[src/rtl/store_pkg.sv]
// Shared store-path definitions: opcodes, interrupt-ack address, log2 helper.
package store_pkg;

  localparam logic [2:0] ST_NONE = 3'd0;
  localparam logic [2:0] ST_SB   = 3'd1;
  localparam logic [2:0] ST_SH   = 3'd2;
  localparam logic [2:0] ST_SW   = 3'd3;
  localparam logic [2:0] ST_SD   = 3'd4;

  localparam logic [31:0] INT_ACK_ADDR_DEF = 32'h0000_7f20;

  // Ceiling log2 usable in constant expressions (returns 0 for v <= 1).
  function automatic int unsigned clog2(input int unsigned v);
    int unsigned r;
    r = 0;
    for (int i = 0; i < 31; i++) begin
      if ((32'd1 << i) < v) r = 32'(i + 1);
    end
    return r;
  endfunction

endpackage

[src/rtl/be_lane_gen.sv]
// Store lane formation: opcode + byte offset + raw data -> byte enables,
// lane-shifted write data and an alignment/illegal-op flag.
module be_lane_gen
  import store_pkg::*;
#(
  parameter  int unsigned DATA_W = 32,
  localparam int unsigned LANES  = DATA_W / 8,
  localparam int unsigned OFF_W  = clog2(LANES)
) (
  input  logic              i_valid,
  input  logic [2:0]        i_op,
  input  logic [OFF_W-1:0]  i_off,
  input  logic [DATA_W-1:0] i_data,
  output logic [LANES-1:0]  o_byteen,
  output logic [DATA_W-1:0] o_wdata,
  output logic              o_exc
);

  logic [OFF_W+2:0] w_shamt;
  logic             w_bad;

  assign w_shamt = {i_off, 3'b000};

  // Decode opcode into lane mask, shifted data and misalignment.
  always_comb begin
    o_byteen = '0;
    o_wdata  = '0;
    w_bad    = 1'b0;
    case (i_op)
      ST_NONE: ;
      ST_SB: begin
        o_byteen = LANES'(1) << i_off;
        o_wdata  = DATA_W'(i_data[7:0]) << w_shamt;
      end
      ST_SH: begin
        o_byteen = LANES'(3) << i_off;
        o_wdata  = DATA_W'(i_data[15:0]) << w_shamt;
        w_bad    = i_off[0];
      end
      ST_SW: begin
        o_byteen = LANES'(4'hF) << i_off;
        o_wdata  = DATA_W'(i_data[31:0]) << w_shamt;
        w_bad    = (i_off[1:0] != 2'b00);
      end
      ST_SD: begin
        o_byteen = '1;
        o_wdata  = i_data;
        w_bad    = (DATA_W != 64) || (i_off != '0);
      end
      default: w_bad = 1'b1;
    endcase
  end

  assign o_exc = i_valid & w_bad;

endmodule

[src/rtl/store_buffer_be.sv]
// Store buffer between MEM and the data bus: lane formation, DEPTH-entry
// FIFO with interrupt-ack injection, valid/ready drain and load hazard check.
module store_buffer_be
  import store_pkg::*;
#(
  parameter  int unsigned       DATA_W       = 32,
  parameter  int unsigned       ADDR_W       = 32,
  parameter  int unsigned       DEPTH        = 4,
  parameter  logic [ADDR_W-1:0] INT_ACK_ADDR = ADDR_W'(INT_ACK_ADDR_DEF),
  localparam int unsigned       LANES        = DATA_W / 8,
  localparam int unsigned       CNT_W        = clog2(DEPTH) + 1
) (
  input  logic              clk,
  input  logic              reset,
  input  logic              st_valid,
  input  logic [2:0]        st_op,
  input  logic [ADDR_W-1:0] st_addr,
  input  logic [DATA_W-1:0] st_data,
  input  logic              st_kill,
  input  logic              int_ack,
  output logic              st_ready,
  output logic              st_exc,
  input  logic [ADDR_W-1:0] ld_addr,
  output logic              ld_hazard,
  output logic              bus_valid,
  input  logic              bus_ready,
  output logic [ADDR_W-1:0] bus_addr,
  output logic [LANES-1:0]  bus_byteen,
  output logic [DATA_W-1:0] bus_wdata,
  output logic [CNT_W-1:0]  count
);

  localparam int unsigned OFF_W = clog2(LANES);
  localparam int unsigned PTR_W = clog2(DEPTH);

  logic [ADDR_W-1:0] r_addr_q [DEPTH];
  logic [LANES-1:0]  r_be_q   [DEPTH];
  logic [DATA_W-1:0] r_data_q [DEPTH];
  logic [PTR_W-1:0]  r_head;
  logic [PTR_W-1:0]  r_tail;
  logic [CNT_W-1:0]  r_count;
  logic              r_ack_pend;

  logic [LANES-1:0]  w_byteen;
  logic [DATA_W-1:0] w_wdata;
  logic              w_full;
  logic              w_ack_req;
  logic              w_ack_enq;
  logic              w_st_enq;
  logic              w_enq;
  logic              w_deq;
  logic [ADDR_W-1:0] w_ent_addr;
  logic [LANES-1:0]  w_ent_be;
  logic [DATA_W-1:0] w_ent_data;
  logic              w_unused_ld;

  be_lane_gen #(.DATA_W(DATA_W)) u_lane (
    .i_valid  (st_valid),
    .i_op     (st_op),
    .i_off    (st_addr[OFF_W-1:0]),
    .i_data   (st_data),
    .o_byteen (w_byteen),
    .o_wdata  (w_wdata),
    .o_exc    (st_exc)
  );

  // A pending or freshly pulsed ack owns the enqueue slot; the store waits.
  assign w_full     = (r_count == CNT_W'(DEPTH));
  assign w_ack_req  = r_ack_pend | int_ack;
  assign w_ack_enq  = w_ack_req & ~w_full;
  assign st_ready   = ~w_full & ~w_ack_req;
  assign w_st_enq   = st_valid & (st_op != ST_NONE) & ~st_exc & ~st_kill & st_ready;
  assign w_enq      = w_ack_enq | w_st_enq;
  assign w_deq      = bus_valid & bus_ready;

  assign w_ent_addr = w_ack_enq ? {INT_ACK_ADDR[ADDR_W-1:OFF_W], OFF_W'(0)}
                                : {st_addr[ADDR_W-1:OFF_W], OFF_W'(0)};
  assign w_ent_be   = w_ack_enq ? LANES'(1) : w_byteen;
  assign w_ent_data = w_ack_enq ? '0 : w_wdata;

  // Entry storage; validity is tracked by the pointers, so no reset needed.
  always_ff @(posedge clk) begin
    if (w_enq) begin
      r_addr_q[r_tail] <= w_ent_addr;
      r_be_q[r_tail]   <= w_ent_be;
      r_data_q[r_tail] <= w_ent_data;
    end
  end

  // Pointer, occupancy and ack-pending bookkeeping.
  always_ff @(posedge clk) begin
    if (reset) begin
      r_head     <= '0;
      r_tail     <= '0;
      r_count    <= '0;
      r_ack_pend <= 1'b0;
    end else begin
      if (w_enq) r_tail <= r_tail + PTR_W'(1);
      if (w_deq) r_head <= r_head + PTR_W'(1);
      case ({w_enq, w_deq})
        2'b10:   r_count <= r_count + CNT_W'(1);
        2'b01:   r_count <= r_count - CNT_W'(1);
        default: ;
      endcase
      r_ack_pend <= w_ack_req & w_full;
    end
  end

  assign count      = r_count;
  assign bus_valid  = (r_count != '0);
  assign bus_addr   = bus_valid ? r_addr_q[r_head] : '0;
  assign bus_byteen = bus_valid ? r_be_q[r_head]   : '0;
  assign bus_wdata  = bus_valid ? r_data_q[r_head] : '0;

  // Word-granular match of the load against every occupied entry.
  always_comb begin
    logic [PTR_W-1:0] v_rel;
    ld_hazard = 1'b0;
    for (int i = 0; i < DEPTH; i++) begin
      v_rel = PTR_W'(i) - r_head;
      if ((CNT_W'(v_rel) < r_count) &&
          (r_addr_q[i][ADDR_W-1:OFF_W] == ld_addr[ADDR_W-1:OFF_W]))
        ld_hazard = 1'b1;
    end
  end

  assign w_unused_ld = ^ld_addr[OFF_W-1:0];

endmodule
[config.mk]
export PLATFORM = asap7
export DESIGN_NAME = store_buffer_be
export DESIGN_NICKNAME = d
export VERILOG_FILES = /design/src/rtl/store_pkg.sv /design/src/rtl/be_lane_gen.sv /design/src/rtl/store_buffer_be.sv
export SDC_FILE = /design/constraint.sdc
export NUM_CORES = 1
export LEC_CHECK = 0
export ABC_CLOCK_PERIOD_IN_PS = 646
export BUFFER_PORTS_ARGS = -buffer_cell BUFx2_ASAP7_75t_R
export CAP_MARGIN = 10
export CORE_MARGIN = 2.5
export CORE_UTILIZATION = 60
export CORNER = WC
export DETAILED_ROUTE_END_ITERATION = 8
export HOLD_SLACK_MARGIN = 12.0
export PLACE_DENSITY = 0.83
export SETUP_SLACK_MARGIN = 20.0
export SLEW_MARGIN = 20
export SYNTH_ARGS = -nofsm -noshare
export SYNTH_HDL_FRONTEND = slang
export SYNTH_SLANG_ARGS = --single-unit
[constraint.sdc]
# times in ps, capacitances in fF
create_clock -name clk -period 646 [get_ports clk]
set_clock_uncertainty 10 [all_clocks]
set_input_delay 0 -clock clk [delete_from_list [all_inputs] [get_ports clk]]
set_output_delay 0 -clock clk [all_outputs]
set_load 0.5 [all_outputs]
==> out/results.tsv <==
stage	metric	value	unit
run_status	status	completed	
critical_path	CP max stage cell	DFFHQNx1	
timing	Fin. Hold Viols	0	
clock_network	clock sinks	274	
floorplan	Die Ht	24.39	microns
yosys	post-synth design cell area	225.6	sq um
global_routing	wire length of the first global-routing pass	9142	microns
route	M2 wire length	1953	microns
yosys	Distinct cells, synth	35	
timing	actual slew at the worst max-slew pin	240.9	ps
critical_path	Setup Crit Path Kind	reg2out	
yosys	Yosys Warn Count	1	
timing	max_slew headroom	24.71	%
floorplan	site row count	71	
critical_path	Setup crit start kind	register	
critical_path	Critical Path RT	636	ps
global_routing	gr usage total	11.98	%
yosys	share of synthesized registers carrying an async set or reset	0	%
yosys	Synth Register Bits	274	
route	DR vias	18603	
route	wire length on M4	938	microns
timing	FMAX	1576	MHz
critical_path	CP Cell Sequence	XNOR2x2 -> OR4x1 -> OR5x1 -> OR5x1 -> OA33x2 -> NAND2x1 -> BUFx3	
finish	nets@finish	2320	
clock_network	clock root cell	BUFx4	
placed_design	dpl cells	2015	
route	via/cell ratio	7.823	
finish	Finished Layout Cells	2378	
critical_path	Critical Path End Type	primary output	
hold_path	HP Class	in2reg	
yosys	Top FF cell, synth	DFFHQNx1	
finish	fin util	71.64	%
timing	Setup violations, final	0	
floorplan	total core area	370.6	sq um
floorplan	DIE AREA	594.9	sq um
critical_path	CP Max Fanout	2	
clock_network	CTS Buffer Depth	3	
route	drc violations	0	
finish	P&R area growth vs syn	17.68	%
route	number of routed nets with antenna violations	0	
floorplan	Initial Utilization	60.88	%
floorplan	Die X	24.39	microns
route	WL final	6145	microns
placed_design	port bufs	175	
yosys	Avg Cell Area, Syn	0.1249	sq um
route	Initial DRT Pass Iterations	4	
timing	max-slew violation count	0	
yosys	sequential area share after synthesis	35.41	%
critical_path	most used cell, CP	OR5x1	
power	worst IR drop on VDD	2543	uV
finish	leading cell type in the layout, fill and taps excluded	BUFx2	
route	M3 WL	3023	microns
global_routing	largest net degree at the start of global routing	80	
timing	WHS	18.80	ps
clock_network	CTS tree	built	
global_routing	number of global-route vias before repair	16736	
finish	Diodes inserted	0	
clock_network	Worst-path clk slew	22	ps
route	DRT iter0 DRCs	472	
floorplan	Boundary Pins	180	
finish	share of layout cells above drive strength 1	52.06	%
power	leakage power	3.328	uW
placed_design	dpl hpwl	3999	microns
timing	RSZ-0062 raised after global routing	true	
route	wire per inst	2.584	microns
power	power density cells	5891	nW/um^2
clock_network	Skew-Pair Late Insertion Delay	144	ps
timing	minimum clock period	634.6	ps
flow_run	max_cap viols	0	
clock_network	number of buffers created by CTS	36	
clock_network	H-tree depth	2	
global_routing	overflow left after global routing	0	
critical_path	Crit path arrival time	625	ps
yosys	Mapped Cells	1806	
critical_path	Critical Path Max Stage Delay	85	ps
finish	most frequent cells in the layout	489 x BUFx2, 280 x NAND2x1, 272 x DFFHQNx1, 209 x OA21x2, 163 x INVx1	
placed_design	gpl congestion	0.6042	
timing	Final period util	98.23	%
## routing by layer
layer / GRT usage, % / vias up / part of all wire, %
M2: 25.22 / 9870 / 32
M1: - / 6949 / -
M6: 0 / 0 / 0
M7: 0 / - / 0
M3: 25.25 / 1577 / 49
M4: 4.720 / 207 / 15
M5: 2.841 / 0 / 3.7
## registers in the layout, indices dropped and copies added (netlist names), named ones only
name	flops
r_data_q	128
r_be_q	16
r_tail	2
r_addr_q	120
count	3
r_ack_pend	1
r_head	2
## what timing repair did
action	4_1_cts	5_1_grt
gates resized for setup	3	0
setup buffers	7	3
pin swaps	5	6
endpoints found under the hold margin	264	12
endpoints found under the setup margin	46	13
gates cloned	0	0
hold buffers	283	6
## cells in the mapped netlist, types with 13 or more instances
master | count | area share, %
AND2x2 | 144 | 5.6
AO221x1 | 16 | 1.0
BUFx3 | 33 | 1.3
OA211x2 | 133 | 6.9
NOR2x1 | 19 | 0.74
AO22x1 | 13 | 0.76
AND3x1 | 51 | 2.0
AOI21x1 | 19 | 0.98
BUFx2 | 95 | 3.1
OR4x1 | 20 | 0.90
XNOR2x2 | 87 | 6.2
INVx1 | 165 | 3.2
NAND2x1 | 280 | 11
OAI22x1 | 14 | 0.90
DFFHQNx1 | 274 | 35
OA21x2 | 209 | 9.5
AO32x1 | 16 | 0.83
AO21x1 | 141 | 5.5
## final timing paths
| check | startpoint | to | slack, ps | cells after the start |
|---|---|---|---|---|
| worst min register to register | r_data_q[1][26] | r_data_q[1][26] | 71 | 1 |
| worst max-delay path | r_addr_q[2][31] | ld_hazard | 11 | 7 |
| worst max register to register | count[2] | r_addr_q[1][20] | 48 | 9 |
| worst min-delay path | st_addr[11] | r_addr_q[3][11] | 19 | 7 |
## critical path, delay by kind of cell (launching register included)
kind                   cells  cell delay [ps]
AND/OR/NAND/NOR            4              242
flip-flops                 1               85
buffers and inverters      1               31
XOR/XNOR                   1               59
AO/OA/AOI/OAI              1               65
## area by class of cell
cell class / count / area (sq um)
clock inverters: 4 / 0.2916
clock buffers: 55 / 8.529
well taps: 142 / 4.141
fillers: 1781 / 105.1
repair buffers: 510 / 38.74
tie cells: 2 / 0.08748
multi-input cells: 1225 / 126.4
flip-flops and latches: 274 / 79.94
inverters: 166 / 7.421
## kinds of logic after synthesis
| group | synth area share, % |
|---|---|
| fa+ha+maj | 0.1163 |
| flops | 35.41 |
| other cells | 0.01939 |
| xor+xnor | 6.185 |
| compound gates | 27.67 |
| simple gates | 22.03 |
| buf+inv | 8.569 |
## where the power goes
group,leakage [uW],total (uW),internal [uW],switching [uW]
clock,0.161,341,195,146
combinational,2.36,561,338,220
sequential,0.805,662,569,91.9
## through the flow
step,total power [uW],area (sq um),setup TNS (ps),worst slack [ps]
final,1564,265.5,0,11.41
after global routing,1609,265.5,-3.467,-3.467
after CTS,1553,263.9,0,13.26
after detailed placement,1187,233.9,0,88.51
after global placement,1179,233.9,0,97.04
after floorplan,1088,225.7,0,153.5
Note: power is estimated with default switching activity, not from simulation.
